## config.mk

```make
export PLATFORM = asap7
export DESIGN_NAME = step_motor_sequencer
export DESIGN_NICKNAME = d
export VERILOG_FILES = /design/src/rtl/step_motor_sequencer.sv
export SDC_FILE = /design/constraint.sdc
export NUM_CORES = 1
export LEC_CHECK = 0
export BUFFER_PORTS_ARGS = -buffer_cell BUFx2_ASAP7_75t_R
export CAP_MARGIN = 10
export CORE_MARGIN = 1
export CORE_UTILIZATION = 45
export CORNER = WC
export DETAILED_ROUTE_END_ITERATION = 10
export PLACE_DENSITY = 0.66
export SLEW_MARGIN = 15
export SYNTH_ARGS = -nofsm -noshare
export SYNTH_HDL_FRONTEND = slang
export SYNTH_SLANG_ARGS = --single-unit
```

## constraint.sdc

```tcl
# times in ps, capacitances in fF
create_clock -name clock -period 2690 [get_ports clock]
set_input_delay 403.5 -clock clock [delete_from_list [all_inputs] [get_ports clock]]
set_output_delay 403.5 -clock clock [all_outputs]
set_load 0.5 [all_outputs]
```

## src/rtl/step_motor_sequencer.sv

```systemverilog
// step_motor_sequencer: drives the H-bridge legs and enables of one bipolar
// stepper. A move emits a programmed number of full or half steps at a fixed
// cycle period, tracks absolute position and pulses done when it ends.
//
// state | meaning
// IDLE  | no move; coils follow hold_en, ph/position retained
// RUN   | move in progress; one step issued every eff_period cycles
module step_motor_sequencer #(
  parameter int PERIOD_W = 32,
  parameter int COUNT_W  = 16
) (
  input  logic                clock,
  input  logic                reset_n,
  input  logic                start,
  input  logic                stop,
  input  logic                dir,
  input  logic                half_step,
  input  logic                hold_en,
  input  logic [PERIOD_W-1:0] period,
  input  logic [COUNT_W-1:0]  steps,
  output logic                AX,
  output logic                AY,
  output logic                BX,
  output logic                BY,
  output logic                AE,
  output logic                BE,
  output logic                busy,
  output logic                done,
  output logic [31:0]         position,
  output logic [COUNT_W-1:0]  remaining
);

  typedef enum logic {S_IDLE = 1'b0, S_RUN = 1'b1} state_t;

  state_t              state_q, state_d;
  logic [2:0]          ph_q, ph_d;
  logic [PERIOD_W-1:0] cnt_q, cnt_d;
  logic [PERIOD_W-1:0] period_q, period_d;
  logic                dir_q, dir_d;
  logic                half_q, half_d;
  logic [COUNT_W-1:0]  remaining_q, remaining_d;
  logic [31:0]         position_q, position_d;
  logic                done_q, done_d;
  logic [5:0]          coil_q, coil_d;
  logic [PERIOD_W-1:0] eff_period;
  logic [2:0]          ph_inc;

  // Phase table packed as {AX, AY, BX, BY, AE, BE}; a leg pair of 00 leaves
  // that coil floating with its enable low.
  function automatic logic [5:0] coil_tbl(input logic [2:0] p);
    logic a_pos, a_neg, b_pos, b_neg;
    a_pos = (p == 3'd7) || (p == 3'd0) || (p == 3'd1);
    a_neg = (p == 3'd3) || (p == 3'd4) || (p == 3'd5);
    b_pos = (p == 3'd1) || (p == 3'd2) || (p == 3'd3);
    b_neg = (p == 3'd5) || (p == 3'd6) || (p == 3'd7);
    return {a_pos, a_neg, b_pos, b_neg, a_pos | a_neg, b_pos | b_neg};
  endfunction

  // Periods below 2 would step every cycle or never; clamp to 2.
  assign eff_period = (period < PERIOD_W'(2)) ? PERIOD_W'(2) : period;
  assign ph_inc     = half_q ? 3'd1 : 3'd2;

  // Next-state, step issue and coil output selection.
  always_comb begin
    state_d     = state_q;
    ph_d        = ph_q;
    cnt_d       = cnt_q;
    period_d    = period_q;
    dir_d       = dir_q;
    half_d      = half_q;
    remaining_d = remaining_q;
    position_d  = position_q;
    done_d      = 1'b0;
    coil_d      = 6'b0;

    case (state_q)
      S_IDLE: begin
        if (start && !stop) begin
          if (steps != '0) begin
            state_d     = S_RUN;
            cnt_d       = '0;
            remaining_d = steps;
            dir_d       = dir;
            half_d      = half_step;
            period_d    = eff_period;
            // Full-step moves only use the two-coil-on (odd) phases.
            ph_d        = half_step ? ph_q : (ph_q | 3'd1);
          end else begin
            done_d = 1'b1;
          end
        end
      end
      S_RUN: begin
        if (stop) begin
          state_d = S_IDLE;
          done_d  = 1'b1;
        end else if (cnt_q == period_q - PERIOD_W'(1)) begin
          cnt_d       = '0;
          ph_d        = dir_q ? (ph_q + ph_inc) : (ph_q - ph_inc);
          position_d  = dir_q ? (position_q + 32'd1) : (position_q - 32'd1);
          remaining_d = remaining_q - COUNT_W'(1);
          if (remaining_q == COUNT_W'(1)) begin
            state_d = S_IDLE;
            done_d  = 1'b1;
          end
        end else begin
          cnt_d = cnt_q + PERIOD_W'(1);
        end
      end
      default: state_d = S_IDLE;
    endcase

    if (state_d == S_RUN || hold_en) begin
      coil_d = coil_tbl(ph_d);
    end
  end

  // State and datapath registers; reset de-energizes the bridge immediately.
  always_ff @(posedge clock or negedge reset_n) begin
    if (!reset_n) begin
      state_q     <= S_IDLE;
      ph_q        <= 3'd0;
      cnt_q       <= '0;
      period_q    <= PERIOD_W'(2);
      dir_q       <= 1'b0;
      half_q      <= 1'b0;
      remaining_q <= '0;
      position_q  <= 32'd0;
      done_q      <= 1'b0;
      coil_q      <= 6'b0;
    end else begin
      state_q     <= state_d;
      ph_q        <= ph_d;
      cnt_q       <= cnt_d;
      period_q    <= period_d;
      dir_q       <= dir_d;
      half_q      <= half_d;
      remaining_q <= remaining_d;
      position_q  <= position_d;
      done_q      <= done_d;
      coil_q      <= coil_d;
    end
  end

  assign {AX, AY, BX, BY, AE, BE} = coil_q;
  assign busy      = (state_q == S_RUN);
  assign done      = done_q;
  assign position  = position_q;
  assign remaining = remaining_q;

endmodule

```

# Yosys cells after proc, flatten, opt, wreduce, memory -nomap -nowiden
# Index checks and enable logic that the tools add are counted.
# Widths: inputs -> output; s select.
[word_totals]
regBits = 125
in_bits = 55
[classes]
addsub = 7
order_cmp = 1
n_eq_ne = 13
mux = 33
bitwise = 4
reduce_logical = 17
[op_table]
columns = ["op", "n"]
rows = [
  ["$mux 32", 6],
  ["$add 32x1->32 const B", 2],
  ["$mux 16", 4],
  ["$pmux 32 s2", 1],
  ["$sub 32x1->32 const B", 2],
  ["$eq 32x32->1", 1],
  ["$lt 32x2->1 const B", 1],
  ["$pmux 16 s2", 1],
  ["$eq 16x1->1 const B", 1],
  ["$reduce_bool 16->1", 1],
  ["$sub 16x1->16 const B", 1],
  ["$mux 1", 13],
  ["$eq 3x3->1 const B", 4],
  ["$logic_or 1x1->1", 9],
  ["$mux 3", 3],
  ["$reduce_and 3->1", 3],
  ["$eq 3x2->1 const B", 2],
  ["$mux 6", 1],
  ["$ne 2x2->1 const B", 3],
  ["$pmux 3 s2", 1],
  ["$pmux 1 s2", 2],
  ["$reduce_and 4->1", 1],
  ["$add 3x2->3", 1],
  ["$eq 3x1->1 const B", 1],
  ["8 further kinds", 10],
]

# Logic depth before layout (Yosys ltp)
# Gate-level depths: netlist (run 1).
[logic_depth]
depth_word = 11
ltp_mapped = 16
ltp_nobuf = 13

# Least setup slack after synthesis (run 1)
# OpenSTA, ideal clock, no wires.
[synth_path]
path_type = "input-to-reg"
from = "in steps[3]"
to = "reg cnt_q[21]"
t_arrival_ps = 924.4
t_required_ps = 2678.8
setup_slack_ps = 1754.4
stages = 12
n_path_buf = 3
path_cell_list = "OR4x1 OR5x1 OAI21x1 AO21x1 BUFx2 OR3x1 OR2x2 BUFx2 OR5x1 NAND2x1 OA211x2 BUFx2"
[synth_via]
elab_chain_len = 3
[synth_lines]
columns = ["item", "line", "rtl"]
rows = [
  ["from (decl)", "20", "input logic [COUNT_W-1:0] steps,"],
  ["$reduce_bool 16->1", "79", "if (steps != '0) begin"],
  ["$ne 2x2->1 (no source line)", "-", ""],
  ["$reduce_and 3->1 (no source line)", "-", ""],
  ["to (signal assigned)", "134", "cnt_q <= cnt_d;"],
  ["to (decl)", "37", "logic [PERIOD_W-1:0] cnt_q, cnt_d;"],
]
# No other way between the ends.
# A chain may end at the register's enable or synchronous reset.

# Worst setup path in the final report (run 1)
[layout_path]
from = "reg dir_q"
to = "reg position_q[31], in the netlist position[31]"
[layout_via]
elab_chain_len = 1
[layout_lines]
columns = ["item", "line", "rtl"]
rows = [
  ["from (decl)", "39", "logic dir_q, dir_d;"],
  ["from (signal assigned)", "136", "dir_q <= dir_d;"],
  ["$mux 32", "100", "position_d = dir_q ? (position_q + 32'd1) : (position_q - 32'd1);"],
  ["to (signal assigned)", "139", "position_q <= position_d;"],
  ["to (decl)", "42", "logic [31:0] position_q, position_d;"],
]
# No other way between the ends.

==> results of run 1 <==
[state kept, by name (all words and copies together) (netlist names)]
signal / flops
half_q: 1
cnt_q: 32
position: 32
done: 1
ph_q: 3
period_q: 32
remaining: 16
busy: 1
coil_q: 6
dir_q: 1
[how the worst max path moves through the flow]
stage | from | to | cells past startpoint
floorplan | steps[3] | cnt_q[21] | 12
detailed placement | dir_q | position[31] | 13
global route | dir_q | position[31] | 13
global placement | dir_q | position[31] | 13
CTS | dir_q | position[31] | 13
finish | dir_q | position[31] | 13
[worst max-delay path: stages (launching register included)]
cell and delay (ps):
DFFASRHQNx1 170, INVx2 130, FAx1 64, INVx1 59
FAx1 60, INVx1 53, OR5x1 74, OA21x2 46
OR4x1 57, AO22x1 57, OR3x1 56, OR5x1 75
AO21x1 36, XNOR2x2 43
[cell type report]
type | count | area (um2)
fill | 1588 | 141
tie | 125 | 5.47
tap | 126 | 3.67
sequential | 125 | 47.4
clock buffer | 20 | 3.95
clock inverter | 11 | 1.02
timing repair buffer | 117 | 8.59
inverter | 106 | 4.69
multi-input combinational | 678 | 74.6
[kinds of logic (layout without fill, tap and decap cells)]
logic type               Yosys count  count (layout)  synth area share
AO/OA/AOI/OAI                    167             167             0.139
XOR/XNOR                          92              92             0.112
adder cells (fa/ha/maj)            3               3           0.00465
buffers and inverters            166             254            0.0744
flip-flops                       125             125             0.360
other                              1             125          0.000332
AND/OR/NAND/NOR                  416             416             0.310
[synthesized netlist by cell type (32+ instances only)]
| cell type | n |
|---|---|
| INVx1 | 104 |
| BUFx2 | 46 |
| AND2x2 | 51 |
| AND4x1 | 53 |
| NAND2x1 | 43 |
| XOR2x2 | 32 |
| NOR2x1 | 37 |
| OR4x1 | 37 |
| AND3x1 | 74 |
| XNOR2x2 | 58 |
| DFFASRHQNx1 | 125 |
| OR3x1 | 48 |
| AO21x1 | 70 |
[metrics by stage]
stage	hold WS, ps	std cells	instance area (um2)	power [mW]
floorplan	102	1094	137	0.0861
global placement	110	1277	144	0.0942
detailed placement	109	1277	144	0.0944
CTS	110	1308	149	0.140
global route	115	1308	149	0.144
finish	110	1308	149	0.139
[placed cells by master, fill, tap and decap left out, types with 2 or more instances in the layout]
master,instances
AND5x1,22
XNOR2x2,58
INVx5,5
AND3x1,74
OA21x2,28
OR5x1,16
AO21x1,70
AOI211x1,7
FAx1,3
AO22x1,2
BUFx10,18
INVx4,5
AND5x2,5
OAI21x1,15
NAND3x1,6
OA211x2,15
AO32x1,6
NOR3x1,4
DFFASRHQNx1,125
NOR2x1,37
INVx2,2
INVx1,103
INVx3,2
OA31x2,3
AO31x2,3
XOR2x2,32
BUFx2,115
NAND2x1,43
AOI21x1,13
TIEHIx1,125
AND2x2,51
AO221x1,2
AND4x2,2
OR4x1,37
AND4x1,53
OR2x2,15
OR3x1,48
[power groups by stage]
stage	registers, mW	logic, mW	clock network [mW]
3_5_place_dp	0.0492	0.0453	0
2_1_floorplan	0.0465	0.0396	0
4_1_cts	0.0486	0.0454	0.0456
5_1_grt	0.0492	0.0476	0.0471
3_3_place_gp	0.0492	0.0450	0
6_report	0.0487	0.0453	0.0451
[routing by layer]
| metal | vias to the layer above | part of all wire | global-route usage |
|---|---|---|---|
| M1 | 3682 | - | - |
| M4 | 89 | 0.069 | 0.0174 |
| M5 | 0 | 0.032 | 0.0277 |
| M2 | 5456 | 0.39 | 0.218 |
| M7 | - | 0 | 0 |
| M6 | 0 | 0 | 0 |
| M3 | 484 | 0.51 | 0.195 |
==> flow_summary_export.csv, run 1 <==
group,metric,value,unit
pwr,ir_drop,0.434,mV
worst_hold_path,whs_endpoint,"remaining[14]",
cells_and_area,synthToLayoutAreaGrowth,13.3,%
global_routing,grt_pass1_wl,4430,um
detailed_routing,wl,2820,um
worst_setup_path,timing.rr.end,"position[31]",
detailed_routing,wl_m2,1100,um
timing,slew_violations,0,
worst_hold_path,min_from,"remaining[14]",
clock_tree,cts-root-buf,"BUFx4",
timing,period_share,0.381,
pwr,p_int,0.0886,mW
worst_setup_path,reg2regPathDepth,13,
pwr,p_comb_frac,0.326,
timing,setup_violations,0,
detailed_routing,wl_m3,1440,um
cells_and_area,fin_nets,1228,
clock_tree,hold_buffers,0,
cells_and_area,drive_gt1_frac,0.310,
yosys,synthArstFlopShare,1.00,
global_routing,grt_max_degree,56,
timing,slew-limit-headroom,0.262,
yosys,yosysWarningCount,1,
worst_setup_path,startpoint_type,"register",
global_routing,grt_use_total,0.0940,
status,status,"complete, no violations",
pwr,switching_share,0.353,
yosys,synth_cells,970,
pwr,power.leakage,1520,nW
timing,finalSetupTns,0,ps
clock_tree,tritoncts,"built",
floorplanning,die_h,19.1,um
floorplanning,rows,63,
worst_setup_path,worstPathRequired,2781,ps
yosys,yosysUniqueCellTypes,46,
worst_hold_path,hold_path_depth,1,
yosys,synth_top_cell_by_area,"DFFASRHQNx1",
worst_setup_path,r2r_setup_slack,1664,ps
clock_tree,clock_path_buffers,2,
clock_tree,cts_setup_buffers,0,
flow_run,max-cap-violations,0,
detailed_routing,m4WireLength,194,um
pwr,seqPwrFrac,0.350,
yosys,synth_area_per_cell,0.136,um2
detailed_routing,first_pass_iters,4,
detailed_routing,viasPerCell,7.42,
timing,worst_slew_pin_slew,236,ps
floorplanning,core_area,290,um2
clock_tree,cts_inserted_buffers,17,
floorplanning,dieArea,365,um2
clock_tree,cts.sinks,125,
timing,fmax,975,MHz
floorplanning,start_util,0.454,
timing,finalWorstSetupSlack,1664,ps
timing,rsz0062_at_grt,"false",
yosys,synth_ff_type,"DFFASRHQNx1",
placed_design,gp_congestion,0.561,
placed_design,hpwl,2130,um
detailed_routing,drtIter0Drc,265,
worst_setup_path,end_kind,"register",
global_routing,grt_pass1_vias,8846,
global_routing,grt-ovfl-total,0,
floorplanning,num_io_pins,111,
pwr,p_switching,0.0490,mW
worst_hold_path,min_path_type,"register to register",
detailed_routing,routedWlPerCell,2.16,um
floorplanning,fp.dieW,19.1,um
yosys,synth_area_leaders,"DFFASRHQNx1 36%, XNOR2x2 7.1%, AND3x1 4.9%",
placed_design,portBuffers,110,
worst_setup_path,critPathKind,"register to register",
worst_setup_path,r2r-start,"dir_q",
yosys,synth.top_cell.area_share,0.360,
pwr,p_clk_frac,0.324,
clock_tree,clkLatencyLatePin,125,ps
timing,finalClockSkew,9.15,ps
clock_tree,htreeDepth,4,
detailed_routing,ant_nets,0,
worst_setup_path,arrival,1117,ps
timing,fin_crit,1026,ps
placed_design,dp_slack,1676,ps
pwr,p_per_area,931,nW/um2
clock_tree,clk_pin_slew,23,ps
worst_setup_path,crit_fanout,30,
cells_and_area,post-route-util,0.515,
cells_and_area,antenna_cells,0,
clock_tree,cts_resized,0,
detailed_routing,route.vias.total,9711,
yosys,ys_ff_latch,125,
yosys,synth_area,132,um2
detailed_routing,drc,0,
yosys,synth-seq-area-share,0.360,
timing,hold_viol,0,
No activity file was read; power rests on OpenSTA's default activity.
==> run 2: changes to the inputs <==
- PLACE_DENSITY: 0.66 -> 0.68
- clock period: 2690 -> 830 ps (I/O delays scaled with it)
==> run 2 against run 1 <==
  * Design area is 0.97% higher
  * First-iteration DRC count shrank 1.9%
  * Count of clock-buffer cells in the layout is 2 higher
  * Combinational power increased to 3.3 times the previous value
  * Fmax is 28% higher
  * Non-clock buffer count up 12
  * Worst setup slack worse by 1600 ps
  * Hold slack got worse by 83 ps
  * Via count rose by 0.68%
  * Global-route usage barely moved
  * Sequential cell count did not move
  * Die area stayed put
  * Critical path type unchanged
==> flow_summary_export.csv, run 2 (same netlist as run 1, synthesis figures left out) <==
group,metric,value,unit
status,status,"complete, no violations",
detailed_routing,viasPerCell,7.40,
timing,fmax,1240,MHz
timing,worst_slew_pin_slew,269,ps
clock_tree,clk_pin_slew,24,ps
clock_tree,cts_setup_buffers,0,
placed_design,gp_congestion,0.562,
detailed_routing,first_pass_iters,4,
worst_setup_path,arrival,915,ps
cells_and_area,antenna_cells,0,
cells_and_area,fin_nets,1240,
global_routing,grt-ovfl-total,0,
clock_tree,hold_buffers,0,
clock_tree,cts.sinks,125,
detailed_routing,route.vias.total,9777,
detailed_routing,ant_nets,0,
clock_tree,htreeDepth,4,
global_routing,grt_use_total,0.0940,
placed_design,hpwl,2120,um
floorplanning,die_h,19.1,um
cells_and_area,final_cell_count_no_fill,1321,
clock_tree,tritoncts,"built",
detailed_routing,drc,0,
clock_tree,cts_inserted_buffers,17,
global_routing,grt_pass1_wl,4450,um
detailed_routing,wl_m2,1060,um
detailed_routing,wl,2790,um
worst_setup_path,critPathKind,"register to register",
cells_and_area,final_cell_mix,"125 x DFFASRHQNx1, 125 x TIEHIx1, 124 x BUFx2",
detailed_routing,m4WireLength,220,um
pwr,power.leakage,1540,nW
timing,period_share,0.968,
clock_tree,clkLatencyLatePin,127,ps
timing,setup_violations,0,
worst_setup_path,startpoint_type,"register",
timing,fin_crit,804,ps
timing,slew_violations,0,
global_routing,grt_max_degree,70,
timing,finalSetupTns,0,ps
timing,hold_viol,0,
timing,rsz0062_at_grt,"false",
pwr,power.total,0.456,mW
pwr,p_per_area,3020,nW/um2
cells_and_area,drive_gt1_frac,0.320,
cells_and_area,synthToLayoutAreaGrowth,14.4,%
detailed_routing,routedWlPerCell,2.11,um
pwr,ir_drop,1.65,mV
floorplanning,rows,63,
worst_setup_path,crit_fanout,32,
floorplanning,num_io_pins,111,
worst_setup_path,worstPathRequired,942,ps
detailed_routing,wl_m3,1410,um
floorplanning,fp.dieW,19.1,um
detailed_routing,drtIter0Drc,260,
floorplanning,start_util,0.454,
worst_setup_path,end_kind,"register",
timing,finalClockSkew,9.88,ps
floorplanning,core_area,290,um2
clock_tree,cts_resized,0,
clock_tree,cts-root-buf,"BUFx4",
global_routing,grt_pass1_vias,9147,
placed_design,dp_cells,1289,
worst_hold_path,min_path_type,"primary input to asynchronous set/reset pin",
floorplanning,dieArea,365,um2
flow_run,max-cap-violations,0,
clock_tree,clock_path_buffers,2,
placed_design,portBuffers,110,
timing,slew-limit-headroom,0.161,
cells_and_area,fillers,1531,
[run 2: changes by cell type in the layout (fill, tap and decap cells not counted), sizes merged]
cell / delta
CKINVDC: +1
INV: -2
BUF: +14
[run 2: final cells by class]
type	instances	area, um2	area share
clock buffer	22	4.36	0.0289
tie	125	5.47	0.0363
sequential	125	47.4	0.314
inverter	106	4.71	0.0312
timing repair buffer	129	9.51	0.0630
clock inverter	10	1.11	0.00735
tap	126	3.67	0.0244
multi-input combinational	678	74.6	0.495
[run 2: metal layers]
| layer | share of wire | track usage | vias to the layer above |
|---|---|---|---|
| M1 | - | - | 3707 |
| M2 | 0.38 | 0.213 | 5450 |
| M3 | 0.51 | 0.196 | 527 |
| M4 | 0.079 | 0.0211 | 93 |
| M5 | 0.036 | 0.0275 | 0 |
| M6 | 0 | 0 | 0 |
| M7 | 0 | 0 | - |
[run 2: path summary, 6_finish.rpt]
check,from,endpoint,slack (ps),cells past startpoint
setup / recovery,period_q[3],cnt_q[21],26,9
hold / removal,reset_n,period_q[12],26,1
setup reg to reg,period_q[3],cnt_q[21],26,9
hold reg to reg,remaining[14],remaining[14],113,1
max in group asynchronous,reset_n,position[29],560,2
min in group clock,period[31],period_q[31],28,2
[run 2: per-stage QoR]
stage | util | hold slack, ps | instance area [um2] | worst slack (ps)
floorplan | - | 81.7 | 138 | 3.48
global placement | 0.501 | 110 | 145 | 56.2
detailed placement | 0.501 | 112 | 145 | 49.6
CTS | 0.519 | 26.8 | 151 | 39.3
global route | 0.519 | 20.9 | 151 | 5.40
finish | 0.519 | 26.1 | 151 | 26.4
[run 2: power breakdown]
part,internal (mW),switching (mW)
sequential,0.127,0.0258
clock,0.0902,0.0612
combinational,0.0779,0.0715
[run 2: critical path, stage by stage, from the launching register on]
cell and delay (ps):
DFFASRHQNx1 108, AND5x2 100, AND3x1 114, AND4x1 83, AO21x1 41, AND5x2 64, AND5x2 71, OAI21x1 36
BUFx3 75, OA211x2 82
==> run 3: changes to the inputs <==
- ABC_AREA: not set -> 1
- PLACE_DENSITY: 0.68 -> 0.67
==> run 3 against run 2 <==
  * Clock skew shrank 1.5 ps
  * Routed wire length grew 13%
  * Critical path depth grew 5
  * Fmax grew 1.1%
  * Synthesized area grew 17%
  * Sequential cell count is the same
  * Critical path type unchanged
  * Critical endpoint is now cnt_q[8]
  * Highest routed layer unchanged
==> flow_summary_export.csv, run 3 <==
group,metric,value,unit
clock_tree,clock_path_buffers,2,
timing,fmax,1260,MHz
pwr,power.leakage,1730,nW
worst_setup_path,critPathKind,"register to register",
worst_setup_path,crit_fanout,20,
cells_and_area,final-seq-area,47.4,um2
clock_tree,cts-root-buf,"BUFx4",
timing,fin_crit,795,ps
detailed_routing,viasPerCell,6.68,
clock_tree,clkLatencyLatePin,128,ps
clock_tree,tritoncts,"built",
cells_and_area,synthToLayoutAreaGrowth,13.5,%
detailed_routing,route.vias.total,10800,
worst_setup_path,worstPathRequired,924,ps
clock_tree,cts_inserted_buffers,17,
yosys,synth.top_cell.area_share,0.308,
detailed_routing,drc,0,
floorplanning,start_util,0.455,
cells_and_area,multiInputGateArea,94.7,um2
floorplanning,core_area,338,um2
clock_tree,cts_resized,0,
timing,worst_slew_pin_slew,245,ps
clock_tree,cts.sinks,125,
cells_and_area,antenna_cells,0,
timing,hold_ws,12.3,ps
timing,hold_viol,0,
placed_design,dp_slack,48.0,ps
placed_design,gp_congestion,0.586,
cells_and_area,post-route-util,0.516,
detailed_routing,routedWlPerCell,1.94,um
pwr,power.total,0.528,mW
timing,finalWorstSetupSlack,35.5,ps
detailed_routing,wl,3140,um
global_routing,grt_use_total,0.0934,
floorplanning,num_io_pins,111,
cells_and_area,final_area,175,um2
yosys,ys_ff_latch,125,
worst_setup_path,arrival,889,ps
timing,finalClockSkew,8.35,ps
timing,slew-limit-headroom,0.234,
placed_design,hpwl,2470,um
yosys,synth_area_leaders,"DFFASRHQNx1 31%, NAND2x1 8.4%, NOR2x1 7.7%",
worst_setup_path,end_kind,"register",
cells_and_area,fillers,1825,
pwr,p_per_area,3020,nW/um2
global_routing,grt_max_degree,79,
floorplanning,die_h,20.5,um
floorplanning,rows,68,
flow_run,max-cap-violations,0,
worst_hold_path,min_path_type,"primary input to asynchronous set/reset pin",
timing,rsz0062_at_grt,"false",
yosys,synth_area_per_cell,0.124,um2
timing,finalSetupTns,0,ps
timing,setup_violations,0,
worst_setup_path,max_stage_delay,120,ps
cells_and_area,final_cell_mix,"189 x INVx1, 148 x NAND2x1, 135 x NOR2x1",
yosys,synth-seq-area-share,0.308,
worst_setup_path,startpoint_type,"register",
yosys,synth_ff_type,"DFFASRHQNx1",
timing,period_share,0.957,
cells_and_area,final_cell_count_no_fill,1621,
placed_design,portBuffers,110,
yosys,yosysWarningCount,1,
worst_setup_path,path_cells,"NAND2x2, NOR2x2, NAND2x2, NOR2x1, NOR2x1, OAI21x1, NAND3x1, NOR2x1, NAND3x1, NOR2x2, AO21x2, NAND2x2, BUFx5, AND3x1",
cells_and_area,drive_gt1_frac,0.289,
global_routing,grt_pass1_wl,4990,um
timing,slew_violations,0,
floorplanning,fp.dieW,20.5,um
yosys,yosysMostFrequentCell,"INVx1",
global_routing,grt-ovfl-total,0,
clock_tree,hold_buffers,0,
detailed_routing,ant_nets,0,
worst_setup_path,slowest_stage,"DFFASRHQNx1",
status,status,"complete, no violations",
global_routing,grt_pass1_vias,10300,
floorplanning,dieArea,420,um2
placed_design,dp_cells,1589,
yosys,synth_cells,1241,
yosys,yosysUniqueCellTypes,36,
yosys,synth_common_cells,"190 x INVx1, 148 x NAND2x1, 135 x NOR2x1",
detailed_routing,first_pass_iters,4,
yosys,synth_area,154,um2
clock_tree,clk_pin_slew,24,ps
detailed_routing,drtIter0Drc,205,
placed_design,placed_cell_area,170,um2
cells_and_area,fin_nets,1530,
cells_and_area,final_common_cell,"INVx1",
yosys,synthArstFlopShare,1.00,
pwr,ir_drop,1.22,mV
clock_tree,htreeDepth,4,
clock_tree,cts_setup_buffers,0,
yosys,synth_top_cell_by_area,"DFFASRHQNx1",
## run 3: cell types whose count changed after synthesis, sizes merged, moves of 35 or more
cell   previous run  this run
AND4             55         8
AO21             70       113
INV             106       194
NAND2            44       156
NOR2             37       139
OR3              48        13
XOR2             33        70
## run 3: layout make-up
| class | instances | area share |
|---|---|---|
| clock inverter | 15 | 0.00927 |
| tie | 125 | 0.0313 |
| sequential | 125 | 0.271 |
| clock buffer | 17 | 0.0193 |
| tap | 136 | 0.0227 |
| multi-input combinational | 882 | 0.542 |
| inverter | 194 | 0.0490 |
| timing repair buffer | 127 | 0.0549 |
## run 3: kinds of logic after synthesis
family | after synthesis | share of synthesized area
XOR/XNOR | 115 | 0.120
flip-flops | 125 | 0.308
buffers and inverters | 233 | 0.0761
adder cells (fa/ha/maj) | 3 | 0.00398
other | 1 | 0.000284
AO/OA/AOI/OAI | 246 | 0.165
AND/OR/NAND/NOR | 518 | 0.327
## run 3: final timing paths
check	startpoint	end	slack, ps	cells past startpoint
max in group asynchronous	reset_n	coil_q[1]	629	2
worst max-delay path	period_q[1]	cnt_q[8]	35	14
min in group clock	period[22]	period_q[22]	28	2
worst min register to register	cnt_q[3]	cnt_q[3]	107	2
worst min-delay path	reset_n	period_q[4]	12	1
worst max register to register	period_q[1]	cnt_q[8]	35	14
## run 3: report_power, final
group / leakage, nW / switching (mW) / total (mW) / internal (mW)
combinational: 1340 / 0.122 / 0.239 / 0.115
clock: 93.0 / 0.0680 / 0.143 / 0.0746
sequential: 290 / 0.0207 / 0.146 / 0.125
total: 1730 / 0.211 / 0.528 / 0.315
## run 3: routing by layer
metal	up-vias	global-route usage	routed length (um)
M1	4262	-	-
M2	5961	0.213	1220
M3	518	0.196	1590
M4	83	0.0246	258
M5	0	0.0205	74
M6	0	0	0
M7	-	0	0
## run 3: critical path: cells and delay by family, from the launching register on
family,cells,cell delay [ps]
AOI/OAI and AO/OA,2,84
buffers and inverters,1,73
DFF,1,120
and+or+nand+nor,11,472
